<file path="src/rtl/arm_fetch_pkg.sv">
// Shared definitions for the ARM fetch front end: default widths, PC step
// and the layout of one prefetch entry.
package arm_fetch_pkg;

   localparam int ADDR_W_DEF  = 32;
   localparam int INSTR_W_DEF = 32;
   localparam int PC_INCR     = 4;

   // Entry layout at default widths; the FIFO stores {pc, instr} in this order.
   typedef struct packed {
      logic [ADDR_W_DEF-1:0]  pc;
      logic [INSTR_W_DEF-1:0] instr;
   } fetch_entry_t;

   localparam int ENTRY_W_DEF = $bits(fetch_entry_t);

endpackage

</file>
<file path="src/rtl/fetch_fifo.sv">
// Generic synchronous FIFO with flush; head is presented combinationally
// from the read pointer. DEPTH must be a power of two, at least 2.
module fetch_fifo #(
   parameter  int DEPTH = 2,
   parameter  int WIDTH = arm_fetch_pkg::ENTRY_W_DEF,
   localparam int PTR_W = $clog2(DEPTH),
   localparam int CNT_W = $clog2(DEPTH + 1)
) (
   input  logic             clk,
   input  logic             rst,
   input  logic             push,
   input  logic             pop,
   input  logic             flush,
   input  logic [WIDTH-1:0] din,
   output logic [WIDTH-1:0] dout,
   output logic [CNT_W-1:0] count,
   output logic             empty,
   output logic             full
);

   logic [WIDTH-1:0] mem [DEPTH];
   logic [PTR_W-1:0] rd_ptr;
   logic [PTR_W-1:0] wr_ptr;

   assign dout  = mem[rd_ptr];
   assign empty = (count == '0);
   assign full  = (count == CNT_W'(DEPTH));

   // Flush wins over everything; a pop coinciding with a flush is simply absorbed.
   always_ff @(posedge clk or negedge rst) begin
      if (!rst) begin
         rd_ptr <= '0;
         wr_ptr <= '0;
         count  <= '0;
      end else if (flush) begin
         rd_ptr <= '0;
         wr_ptr <= '0;
         count  <= '0;
      end else begin
         if (push) wr_ptr <= wr_ptr + 1'b1;
         if (pop)  rd_ptr <= rd_ptr + 1'b1;
         case ({push, pop})
            2'b10:   count <= count + 1'b1;
            2'b01:   count <= count - 1'b1;
            default: count <= count;
         endcase
      end
   end

   always_ff @(posedge clk) begin
      if (push && !flush) mem[wr_ptr] <= din;
   end

endmodule

</file>
<file path="src/rtl/instr_fetch_unit.sv">
// Instruction fetch front end: owns the PC, drives imem_addr, buffers
// {pc, instr} pairs in a prefetch FIFO and hands them to the datapath.
module instr_fetch_unit
   import arm_fetch_pkg::*;
#(
   parameter int                ADDR_W   = ADDR_W_DEF,
   parameter int                INSTR_W  = INSTR_W_DEF,
   parameter int                DEPTH    = 2,
   parameter logic [ADDR_W-1:0] RESET_PC = '0
) (
   input  logic                       clk,
   input  logic                       rst,
   output logic [ADDR_W-1:0]          imem_addr,
   input  logic [INSTR_W-1:0]         imem_rdata,
   output logic                       out_valid,
   input  logic                       out_ready,
   output logic [INSTR_W-1:0]         out_instr,
   output logic [ADDR_W-1:0]          out_pc,
   input  logic                       redirect_valid,
   input  logic [ADDR_W-1:0]          redirect_target,
   output logic [$clog2(DEPTH+1)-1:0] fetch_count
);

   localparam int ENTRY_W = ADDR_W + INSTR_W;

   logic [ADDR_W-1:0]  pc;
   logic [ENTRY_W-1:0] head;
   logic               fifo_empty;
   logic               fifo_full;
   logic               push;
   logic               pop;
   logic               unused_target_lsbs;

   // Handshake: out_valid depends only on occupancy; a transfer happens on an
   // edge where out_valid & out_ready, and the head then advances.
   assign out_valid = !fifo_empty;
   assign pop       = out_valid & out_ready;
   assign push      = !redirect_valid & (!fifo_full | pop);

   assign imem_addr = pc;
   assign out_pc    = head[INSTR_W +: ADDR_W];
   assign out_instr = head[INSTR_W-1:0];

   // Targets are word aligned; the two low bits are dropped on load.
   assign unused_target_lsbs = ^redirect_target[1:0];

   always_ff @(posedge clk or negedge rst) begin
      if (!rst) begin
         pc <= RESET_PC;
      end else if (redirect_valid) begin
         pc <= {redirect_target[ADDR_W-1:2], 2'b00};
      end else if (push) begin
         pc <= pc + ADDR_W'(PC_INCR);
      end
   end

   fetch_fifo #(
      .DEPTH (DEPTH),
      .WIDTH (ENTRY_W)
   ) u_fifo (
      .clk   (clk),
      .rst   (rst),
      .push  (push),
      .pop   (pop),
      .flush (redirect_valid),
      .din   ({pc, imem_rdata}),
      .dout  (head),
      .count (fetch_count),
      .empty (fifo_empty),
      .full  (fifo_full)
   );

endmodule

</file>
<file path="config.mk">
export PLATFORM = ihp-sg13g2
export DESIGN_NAME = instr_fetch_unit
export DESIGN_NICKNAME = d
export VERILOG_FILES = /design/src/rtl/arm_fetch_pkg.sv /design/src/rtl/fetch_fifo.sv /design/src/rtl/instr_fetch_unit.sv
export SDC_FILE = /design/constraint.sdc
export NUM_CORES = 1
export LEC_CHECK = 0
export BUFFER_PORTS_ARGS = -buffer_cell sg13g2_buf_2
export CAP_MARGIN = 25
export CORE_UTILIZATION = 58
export DETAILED_ROUTE_END_ITERATION = 16
export GPL_ROUTABILITY_DRIVEN = 0
export GPL_TIMING_DRIVEN = 0
export PLACE_DENSITY = 0.86
export RECOVER_POWER = 25
export SLEW_MARGIN = 0
export SYNTH_ARGS = -nofsm -noshare
export SYNTH_HDL_FRONTEND = slang
export SYNTH_SLANG_ARGS = --single-unit
</file>
<file path="constraint.sdc">
create_clock -name clk -period 2.75 [get_ports clk]
set_input_delay 0.275 -clock clk [delete_from_list [all_inputs] [get_ports clk]]
set_output_delay 0.275 -clock clk [all_outputs]
set_load 0.01 [all_outputs]
</file>
# --- After elaboration in Yosys (flattened, before gate mapping) ---
# Memories as Yosys holds them, arrays and structs flattened.
# Index checks and enable logic that the tools add are counted.
totals:
  regBits: 36
  ram_bits: 128
  in_bits: 68
  out_inout_bits: 99
  word_cells: 34
  n_memories: 1
memory_table:
  columns: ["memory", "depth", "width", "read_ports", "rd_ports_with_merged_regs", "wr", "line_no", "source"]
  rows:
  - ["u_fifo.mem", 2, 64, 1, 0, 1, "fetch_fifo.sv:21", "logic [WIDTH-1:0] mem [DEPTH];"]
op_classes:
  addsub: 5
  eq_ne: 3
  mux: 10
  n_bitwise: 3
  reduce_logical: 8
op_table:
  columns: ["cell", "count"]
  rows:
  - ["$mux 32", 2]
  - ["$add 32x3->32 const B", 1]
  - ["$mux 1", 6]
  - ["$eq 2x2->1 const B", 2]
  - ["$pmux 2 s2", 1]
  - ["$reduce_bool 2->1", 2]
  - ["$logic_not 1->1", 3]
  - ["$reduce_bool 3->1", 1]
  - ["$add 1x1->1 const B", 2]
  - ["$add 2x1->2 const B", 1]
  - ["$and 1x1->1", 2]
  - ["$eq 2x1->1 const B", 1]
  - ["$logic_not 2->1", 1]
  - ["$mux 2", 1]
  - ["$sub 2x1->2 const B", 1]
  - ["$logic_and 1x1->1", 1]
  - ["$or 1x1->1", 1]

# --- Logic depth before layout (Yosys ltp) ---
# Gate-level depths: netlist of run 1.
depth:
  word_depth: 8
  ltp_mapped: 8
  mapped_depth_nobuf: 5

# --- Modules after synthesis ---
# Synthesis of run 1 repeated with hierarchy kept, for this count alone.
hier_totals:
  hier_cells: 572
  area_unflattened_um2: 14159.5
modules_own_cells:
  columns: ["module", "instances", "cells_per_inst", "area_per_inst_um2"]
  rows:
  - ["fetch_fifo", 1, 366, 10902.7]
  - ["instr_fetch_unit", 1, 206, 3256.8]

# --- Worst setup path before layout of run 1 ---
# No wires, ideal clock.
synth_path:
  path_kind: "reg2reg"
  start: "register pc[10] (netlist: imem_addr[10])"
  end: "register pc[30] (netlist: imem_addr[30])"
  arrival_ns: 1.147
  slack_ns: 1.483
  path_stages_with_launch: 8
  n_path_buf: 2
  path_cell_list: "dfrbpq_1 > buf_8 > nand4_1 > buf_2 > nor3_2 > nand4_1 > or4_1 > nand3_1"
synth_via:
  elab_chain_cells: 3
synth_rtl:
  columns: ["item", "line_no", "source"]
  rows:
  - ["from (decl)", "instr_fetch_unit.sv:26", "logic [ADDR_W-1:0] pc;"]
  - ["from (signal assigned)", "instr_fetch_unit.sv:51", "pc <= {redirect_target[ADDR_W-1:2], 2'b00};"]
  - ["from (signal assigned)", "instr_fetch_unit.sv:53", "pc <= pc + ADDR_W'(PC_INCR);"]
  - ["$add 32x3->32", "instr_fetch_unit.sv:53", null]
  - ["$mux 32", "instr_fetch_unit.sv:52", "end else if (push) begin"]
  - ["$mux 32", "instr_fetch_unit.sv:50", "end else if (redirect_valid) begin"]
# No other way between the ends. The select of a mux whose other input is x is not followed.
# A chain may end at the register's enable or synchronous reset.

# --- Worst setup path after layout of run 1 ---
layout_path:
  start: "register u_fifo.rd_ptr"
  end: "output out_pc[9]"
layout_via:
  elab_chain_cells: 1
layout_rtl:
  columns: ["item", "line_no", "source"]
  rows:
  - ["from (decl)", "fetch_fifo.sv:22", "logic [PTR_W-1:0] rd_ptr;"]
  - ["from (signal assigned)", "fetch_fifo.sv:41", "if (pop) rd_ptr <= rd_ptr + 1'b1;"]
  - ["$mem_v2 2x64", null, null]
  - ["to (decl)", "instr_fetch_unit.sv:18", "output logic [ADDR_W-1:0] out_pc,"]
# No other way between the ends.

==> results_dict.tcl, run 1 <==
set metrics [dict create \
    netlist_area_um2 13250 \
    rr_startpoint "imem_addr[2]" \
    cts_made_buffers 49 \
    violations "fanout limit" \
    period_share_pct 70.85 \
    fp.dieH_um 186.2 \
    finalMaxSlewViolations 0 \
    syn_inst 566 \
    cts_resized 0 \
    ys_ff_latch 158 \
    maxCapViolCount 0 \
    antenna_found_initial 0 \
    wl_per_cell_um 29.40 \
    yosysSeqAreaShare_pct 58.41 \
    min_to "imem_addr[28]" \
    num_rows 39 \
    syn-mean-instance-area_um2 23.41 \
    vias 5298 \
    clk_latency_ns 0.37 \
    clk_pin_slew_ns 0.03 \
    setup_viol 0 \
    fin_setup_tns_ns 0 \
    critPathArrivalTime_ns 1.67 \
    max_stage_delay_ns 0.30 \
    layout_commonest_cell "mux2_1" \
    drive_gt1_share_pct 20.70 \
    grt_usage_pct 10.70 \
    ir_worst_vdd_uv 3773 \
    drt_first_pass_iters 4 \
    tightest_slew_ns 0.4534 \
    ios 167 \
    rsz0062_at_grt "no" \
    vias_per_cell 5.654 \
    cts-htree-levels 5 \
    finalCriticalPeriod_ns 1.948 \
    tapCellCount 0 \
    yosys.cell_types.count 30 \
    ctsHoldBuffers 0 \
    die_area_um2 34650 \
    synth_warnings 1 \
    skew_ns 0.005444 \
    path_max_fanout 8 \
    drc 0 \
    start_util_pct 59.64 \
    clockRootBuffer "buf_8" \
    cts_buffer_depth 3 \
    power.static_leakage_nw 446.6 \
    grt_pass1_vias 5907 \
    post-cts-setup-buffers 0 \
    slew-limit-headroom_pct 81.92 \
    clkSinkCount 158 \
    cpMostUsedCell "buf_1" \
    drtIter0Drc 231 \
    fp.dieW_um 186.2 \
    power_mw 7.463 \
    powerDensity_nw_per_um2 431.0 \
    overflow 0 \
    layout_common_cells "mux2_1 (182), dfrbpq_1 (158), buf_2 (138)" \
    criticalPathCategory "reg2out" \
    startpoint_type "register" \
    crit_path_end_kind "output port" \
    antenna_cells 0 \
    reg2reg_to "imem_addr[21]" \
    drv_fanout 1 \
    r2r_slack_ns 0.90 \
    wirelength_um 27550 \
    finalHoldViolations 0 \
    hold_class "in2reg" \
    reg2reg_depth 10 \
    hold_start "redirect_target[28]" \
    grt_pass1_wl_um 41850 \
    io_buffers 159 \
    status "finished with violations" \
    cts_tree "built" \
    dp_hpwl_um 21080 \
    hold_depth 3 \
    ant_nets 0 \
    cp.required_ns 2.48 \
    areaGrowthSynthToFinish_pct 30.69 \
    grt_max_degree 17 \
    crit_chain "buf_1 > buf_1 > buf_1 > buf_1 > mux2_1 > buf_2" \
    core_area_um2 22220 \
    nets 1005 \
    fmax_mhz 513.3 \
    crit_start "u_fifo.rd_ptr" \
    crit_slowest_cell "buf_1" \
]
## final cells by class
cell class,count,area [µm²]
buffer,51,462.7
clock buffer,49,1504
clock inverter,2,10.89
fill,874,4903
inverter,4,21.77
multi-input combinational,351,5010
sequential,158,7740
tie,128,929.0
timing repair buffer,194,1638
## flip-flops by register name (all words and copies together), names as in the netlist
name and count:
u_fifo.rd_ptr 1, imem_addr 30, u_fifo.mem 124, u_fifo.count 2
u_fifo.wr_ptr 1
## layer usage
| layer | vias to the layer above | wire [µm] | track usage [%] |
|---|---|---|---|
| Metal1 | 2732 | - | - |
| Metal2 | 2455 | 14650 | 27.52 |
| Metal4 | 0 | 933 | 0.2583 |
| Metal3 | 111 | 11970 | 16.23 |
| Metal5 | - | 0 | 0 |
## kinds of logic after synthesis
| kind of cell | count (synthesis) | share of synthesized area (%) |
|---|---|---|
| other | 2 | 0.1095 |
| and+or+nand+nor | 100 | 6.682 |
| buffers and inverters | 55 | 3.670 |
| DFF | 158 | 58.41 |
| AOI/OAI and AO/OA | 36 | 2.506 |
| muxes | 184 | 25.22 |
| xor gates and xnor gates | 31 | 3.396 |
## metrics by stage
step | instances | hold WS (ns) | utilization [%] | cell area [µm²] | worst slack (ns)
3_5_place_dp | 886 | 0.2759 | 71.39 | 15860 | 0.9219
4_1_cts | 937 | 0.06523 | 78.21 | 17380 | 0.7648
5_1_grt | 937 | 0.05292 | 77.94 | 17320 | 0.6505
2_1_floorplan | 692 | 0.2626 | - | 14170 | 1.483
3_3_place_gp | 851 | 0.2711 | 70.24 | 15610 | 1.180
6_report | 937 | 0.07188 | 77.94 | 17320 | 0.8017
## worst max-delay path, delay by kind of cell, from the launching register on
family | cells | cell delay [ns]
buf+inv | 5 | 0.90
mux | 1 | 0.24
flops | 1 | 0.16
## report_power, final
part	switching (mW)	total, mW	internal [mW]
Combinational	0.462	1.08	0.613
Clock	0.761	2.49	1.73
Sequential	0.186	3.90	3.71
Total	1.41	7.46	6.05
## cell usage after synthesis (all sizes together)
cell	n	area, µm²
nor4	7	76.20
nand3	15	136.1
nand2b	2	18.14
inv	4	21.77
nand4	13	141.5
or4	1	14.52
and3	3	38.10
o21ai	32	290.3
nand3b	1	12.70
a21o	1	12.70
xnor2	12	174.2
a21oi	2	18.14
nor2b	3	27.22
tiehi	1	7.258
mux2	184	3342
or2	1	9.072
a22oi	1	10.85
nor3	5	52.62
xor2	19	275.8
tielo	1	7.258
buf	51	464.5
and2	2	18.14
nor2	6	43.55
nand2	41	297.6
dfrbpq	158	7740
## worst max path at each step
stage | cells after the start | to | slack, ns
CTS | 6 | out_pc[9] | 0.76
floorplan | 7 | imem_addr[30] | 1.48
global route | 6 | out_pc[9] | 0.65
detailed placement | 8 | u_fifo.mem[1][53] | 0.92
global placement | 7 | u_fifo.mem[0][46] | 1.18
finish | 6 | out_pc[9] | 0.80
Note: power is estimated with default switching activity, not from simulation.
==> inputs of run 2 (changes only) <==
--- a/config.mk
+++ b/config.mk
@@ -7,11 +7,11 @@
 export LEC_CHECK = 0
 export BUFFER_PORTS_ARGS = -buffer_cell sg13g2_buf_2
 export CAP_MARGIN = 25
-export CORE_UTILIZATION = 58
+export CORE_UTILIZATION = 55
 export DETAILED_ROUTE_END_ITERATION = 16
 export GPL_ROUTABILITY_DRIVEN = 0
 export GPL_TIMING_DRIVEN = 0
-export PLACE_DENSITY = 0.86
+export PLACE_DENSITY = 0.82
 export RECOVER_POWER = 25
 export SLEW_MARGIN = 0
 export SYNTH_ARGS = -nofsm -noshare
==> constraint.sdc (replaced) <==
create_clock -name clk -period 2.05 [get_ports clk]
set_input_delay 0.205 -clock clk [delete_from_list [all_inputs] [get_ports clk]]
set_output_delay 0.205 -clock clk [all_outputs]
set_load 0.01 [all_outputs]
==> run 2 against run 1 <==
Compared with the run above:
- the flow still finishes with violations (fanout limit)
- combinational power rose by 35%
- critical path type unchanged
- largest power group unchanged
- setup slack worse by 0.59 ns
- count of clock-buffer cells in the layout did not move
- die area grew 4.4%
- register-to-register slack lost 0.67 ns
- worst hold slack got worse by 0.058 ns
- wire length up 0.32%
==> results_dict.tcl, run 2 (same netlist as run 1, synthesis figures left out) <==
set metrics [dict create \
    vias 5318 \
    fp.dieH_um 190.2 \
    fp.dieW_um 190.2 \
    violations "fanout limit" \
    power_mw 10.02 \
    ant_nets 0 \
    grt_pass1_wl_um 41980 \
    die_area_um2 36180 \
    reg2reg_to "u_fifo.mem[1][57]" \
    dp_hpwl_um 21070 \
    power.static_leakage_nw 508.9 \
    gr-max-usage-layer "Metal2" \
    finalCriticalPeriod_ns 1.834 \
    rsz0062_at_grt "no" \
    tapCellCount 0 \
    min_to "imem_addr[24]" \
    crit_slowest_cell "buf_1" \
    clkSinkCount 158 \
    crit_family "buffers and inverters" \
    grt_usage_pct 10.30 \
    reg2reg_depth 8 \
    drive_gt1_share_pct 20.42 \
    cp.required_ns 1.85 \
    hold_depth 3 \
    vias_per_cell 5.569 \
    final_area_um2 17600 \
    max_stage_delay_ns 0.26 \
    overflow 0 \
    instances_no_fill 955 \
    tightest_slew_ns 0.4317 \
    grt_util_metal4_pct 0.1725 \
    critPathArrivalTime_ns 1.63 \
    routed-wl-metal3_um 11610 \
    crit_path_end_kind "output port" \
    cpMostUsedCell "buf_1" \
    cts_buffer_depth 3 \
    clockRootBuffer "buf_8" \
    rr_startpoint "u_fifo.count[1]" \
    layout_common_cells "mux2_1 (182), dfrbpq_1 (158), buf_2 (139)" \
    crit_chain "buf_1 > buf_1 > buf_1 > buf_1 > mux2_1 > buf_2" \
    place_inst 886 \
    finalHoldViolations 0 \
    path_max_fanout 8 \
    use_metal2_pct 27.29 \
    period_share_pct 89.45 \
    skew_ns 0.003268 \
    powerDensity_nw_per_um2 569.6 \
    drc 0 \
    num_rows 40 \
    wl_metal2_um 15330 \
    ios 167 \
    metal4WireLength_um 697 \
    fin_setup_tns_ns 0 \
    wl_per_cell_um 28.94 \
    io_buffers 159 \
    drt_first_pass_iters 4 \
    drtIter0Drc 341 \
    place_ws_ns 0.2118 \
    ff_latch_area_um2 7740 \
    fmax_mhz 545.4 \
    grt_use_metal3_pct 15.09 \
    drv_fanout 1 \
    nets 1023 \
    layout_commonest_cell "mux2_1" \
    finalMaxSlewViolations 0 \
    hold_class "in2reg" \
    grt_max_degree 17 \
    final_util_pct 75.30 \
    r2r_slack_ns 0.23 \
    holdWs_ns 0.01356 \
    maxCapViolCount 0 \
    antenna_cells 0 \
    areaGrowthSynthToFinish_pct 32.80 \
    criticalPathCategory "reg2out" \
    clk_latency_ns 0.37 \
    clk_pin_slew_ns 0.03 \
    start_util_pct 56.70 \
    largest_reg_flops 124 \
    startpoint_type "register" \
    grt_pass1_vias 5816 \
    timing.final.ws_setup_ns 0.2163 \
    cts_tree "built" \
    wirelength_um 27640 \
    cts-htree-levels 5 \
    cts_made_buffers 49 \
    hold_start "redirect_target[24]" \
    ir_worst_vdd_uv 9653 \
    multi_input_area_um2 5010 \
    regMostFlops "u_fifo.mem" \
    antenna_found_initial 0 \
    slew-limit-headroom_pct 82.78 \
    n_fill_cell 920 \
    core_area_um2 23370 \
    status "finished with violations" \
    dpl_cell_area_um2 15860 \
    path_buf_inv 5 \
    setup_viol 0 \
]
## run 2: power breakdown
part / switching, mW / internal, mW / total, mW
combinational: 0.617 / 0.840 / 1.46
sequential: 0.248 / 4.98 / 5.23
clock: 1.02 / 2.31 / 3.34
total: 1.89 / 8.14 / 10.0
## run 2: metal layers
metal	up-vias	share of wire, %
Metal2	2447	55
Metal3	100	42
Metal1	2771	-
Metal5	-	0
Metal4	0	2.5
## run 2: how the worst max path moves through the flow
stage | from | endpoint | depth (start not counted)
final | u_fifo.rd_ptr | out_pc[24] | 6
after global routing | u_fifo.count[1] | u_fifo.mem[1][55] | 8
after CTS | imem_addr[2] | imem_addr[24] | 10
after detailed placement | u_fifo.count[1] | u_fifo.mem[1][57] | 8
after global placement | out_ready | u_fifo.mem[0][46] | 7
after floorplan | imem_addr[10] | imem_addr[30] | 7
## run 2: final cells by class
| type | instances | area share (%) |
|---|---|---|
| buffer | 51 | 2.588 |
| sequential | 158 | 43.99 |
| clock buffer | 49 | 8.548 |
| tie | 128 | 5.279 |
| inverter | 4 | 0.1237 |
| timing repair buffer | 212 | 10.94 |
| clock inverter | 2 | 0.06187 |
| multi-input combinational | 351 | 28.47 |
## run 2: what timing repair did
action	CTS	global route
setup buffers	0	1
resized for setup	0	1
hold buffers	14	3
hold endpoints to repair	14	3
endpoints found under the setup margin	0	7
## run 2: worst register-to-register path: cells and delay by family, from the launching register on
kind | cells | stage delay, ns
buf+inv | 4 | 0.81
simple gates | 2 | 0.30
flops | 1 | 0.24
mux | 1 | 0.23
compound gates | 1 | 0.14
==> inputs of run 3 (changes only) <==
--- a/config.mk
+++ b/config.mk
@@ -7,13 +7,14 @@
 export LEC_CHECK = 0
 export BUFFER_PORTS_ARGS = -buffer_cell sg13g2_buf_2
 export CAP_MARGIN = 25
-export CORE_UTILIZATION = 55
+export CORE_UTILIZATION = 56
 export DETAILED_ROUTE_END_ITERATION = 16
 export GPL_ROUTABILITY_DRIVEN = 0
 export GPL_TIMING_DRIVEN = 0
-export PLACE_DENSITY = 0.82
+export PLACE_DENSITY = 0.83
 export RECOVER_POWER = 25
 export SLEW_MARGIN = 0
 export SYNTH_ARGS = -nofsm -noshare
 export SYNTH_HDL_FRONTEND = slang
+export SYNTH_HIERARCHICAL = 1
 export SYNTH_SLANG_ARGS = --single-unit
==> run 3 against run 2 <==
Compared with the run above:
- the run still ends with fanout limit unresolved
- utilization is 0.53 points higher
- critical path type is now reg2reg
- worst hold slack improved by 0.010 ns
- largest cell class unchanged
- largest power group unchanged
- area after synthesis up 6.9%
- total power grew 30%
- critical path depth grew 5
- non-clock buffer count decreased by 10
==> results_dict.tcl, run 3 <==
set metrics [dict create \
    status "finished with violations" \
    violations "fanout limit" \
    cts_buffer_depth 3 \
    wirelength_um 29140 \
    tapCellCount 0 \
    tightest_slew_ns 0.2983 \
    fp.dieH_um 194.0 \
    synth_top_cells_by_area "dfrbpq_1 (56%), mux2_1 (24%), buf_16 (4.5%)" \
    ios 167 \
    crit_start "u_fifo/count[0]" \
    vias_per_cell 5.751 \
    finalMaxSlewViolations 0 \
    syn_inst 572 \
    fin_setup_tns_ns 0 \
    path_max_fanout 8 \
    antenna_cells 0 \
    powerDensity_nw_per_um2 701.5 \
    crit_path_end_kind "register" \
    drtIter0Drc 304 \
    synth_comb_area_leader "multiplexers" \
    seq_power_share_pct 50.1 \
    p_int_mw 10.25 \
    clockRootBuffer "buf_8" \
    grt_pass1_wl_um 44100 \
    ys_ff_latch 162 \
    p_sw_share_pct 21.50 \
    synthMuxAreaShare_pct 24.91 \
    nets 1039 \
    startpoint_type "register" \
    reg2reg_depth 11 \
    wl_per_cell_um 30.01 \
    drt_first_pass_iters 4 \
    hold_start "redirect_target[29]" \
    areaGrowthSynthToFinish_pct 31.46 \
    maxCapViolCount 0 \
    yosys.cell_types.count 34 \
    syn-mean-instance-area_um2 24.75 \
    netlist_area_um2 14160 \
    grt_pass1_vias 6037 \
    power.static_leakage_nw 534.8 \
    num_rows 41 \
    period_share_pct 93.48 \
    reg2reg_to "u_fifo/mem[0][53]" \
    r2r_slack_ns 0.13 \
    synth_commonest_cells "mux2_1 (190), dfrbpq_1 (162), nand2_1 (39)" \
    io_buffers 161 \
    start_util_pct 57.68 \
    grt_max_degree 17 \
    holdWs_ns 0.02383 \
    ir_worst_vdd_uv 9029 \
    n_fill_cell 980 \
    cts_made_buffers 49 \
    clk_latency_ns 0.37 \
    synth_top_area_share_pct 56.05 \
    vias 5584 \
    synth_warnings 4 \
    grt_usage_pct 10.41 \
    place_inst 902 \
    drv_fanout 1 \
    fp.dieW_um 194.0 \
    synth_ff_type "dfrbpq_1" \
    metal4WireLength_um 1140 \
    overflow 0 \
    synth_compound_area_share_pct 2.408 \
    synth_simple_gate_area_share_pct 6.766 \
    fmax_mhz 521.8 \
    criticalPathCategory "reg2reg" \
    rsz0062_at_grt "no" \
    power_mw 13.06 \
    post-cts-setup-buffers 0 \
    cts_tree "built" \
    synthMostInstantiatedCell "mux2_1" \
    finalHoldViolations 0 \
    setup_viol 0 \
    wl_metal2_um 16170 \
    hold_class "in2reg" \
    p_clk_share_pct 25.6 \
    power.switching_mw 2.807 \
    cts-htree-levels 5 \
    power_frac_comb_pct 24.3 \
    skew_ns 0.005113 \
    layout_commonest_cell "mux2_1" \
    core_area_um2 24550 \
    synth_top_area_cell "dfrbpq_1" \
    antenna_found_initial 0 \
    regMostFlops "u_fifo/mem" \
    synth_xor_area_share_pct 3.280 \
    clkSinkCount 162 \
    dp_hpwl_um 22350 \
    yosysSeqAreaShare_pct 56.05 \
    endpoint "u_fifo/mem[0][53]" \
    drc 0 \
    die_area_um2 37640 \
    critPathArrivalTime_ns 2.16 \
    clk_pin_slew_ns 0.03 \
    drive_gt1_share_pct 22.55 \
    routed-wl-metal3_um 11820 \
    finalCriticalPeriod_ns 1.916 \
    instances_no_fill 971 \
    ant_nets 0 \
    largest_reg_flops 128 \
    layout_common_cells "mux2_1 (190), dfrbpq_1 (162), buf_2 (140)" \
    rr_startpoint "u_fifo/count[0]" \
    slew-limit-headroom_pct 88.10 \
    cp.required_ns 2.30 \
]
## run 3: cell count changes after synthesis, moves of 3 or more
cell	change
buf_2	-5
mux2_1	+8
buf_16	+14
dfrbpq_1	+4
nor4_1	-3
buf_1	-23
nand3_1	-4
and2_1	+5
and4_1	+6
## run 3: cell type report
cell class	instances	area, µm²	share of cell area [%]
tie cells	134	972.5	5.225
plain buffers	37	878.2	4.718
inverters	7	39.92	0.2144
clock buffers	49	1504	8.081
clock inverters	2	10.89	0.05849
flip-flops and latches	162	7936	42.64
multi-input cells	364	5285	28.39
repair buffers	216	1987	10.67
## run 3: repair_timing
item                                    in CTS  in global routing
pin swaps                                    0                  0
endpoints found under the hold margin       18                  2
endpoints found under the setup margin      80                 57
resized for setup                            5                  5
hold buffers                                16                  2
## run 3: routing by layer
metal | up-vias | part of all wire [%] | global-route usage, %
Metal5 | - | 0.021 | 0
Metal4 | 4 | 3.9 | 0.02371
Metal3 | 167 | 41 | 15.26
Metal2 | 2585 | 55 | 27.64
Metal1 | 2828 | - | -
## run 3: how the worst min path moves through the flow
stage,to,depth (start not counted)
after floorplan,imem_addr[10],0
after global placement,u_fifo/mem[0][7],1
after detailed placement,u_fifo/mem[0][1],1
after CTS,imem_addr[15],3
after global routing,u_fifo/mem[0][15],2
final,imem_addr[29],3
## run 3: stage by stage
step / worst slack, ns / area, µm² / utilization [%]
finish: 0.1336 / 18610 / 75.82
global route: 0.01578 / 18610 / 75.82
CTS: 0.06927 / 18640 / 75.93
detailed placement: -0.6676 / 16850 / 68.63
global placement: 0.3269 / 16580 / 67.53
floorplan: 0.5447 / 15120 / -
## run 3: cell families after synthesis
group | count (synthesis)
compound gates | 36
xor+xnor | 32
buf+inv | 44
flops | 162
mux | 194
other cells | 2
simple gates | 102
## run 3: power by group through the flow
stage	registers (mW)	clock network, mW	logic [mW]
floorplan	6.39	0	2.05
global placement	6.49	0	3.05
detailed placement	6.57	0	3.19
CTS	6.55	3.38	3.24
global route	6.64	3.52	3.42
finish	6.54	3.34	3.18
## run 3: critical path, cell delays in order, from the launching register on
cell and delay (ns):
dfrbpq_1 0.26, nor2_1 0.09, nand2b_1 0.20, a21oi_1 0.22, buf_16 0.13, inv_2 0.03, nor3_2 0.11, buf_8 0.12
buf_4 0.18, buf_16 0.11, buf_2 0.16, mux2_1 0.19
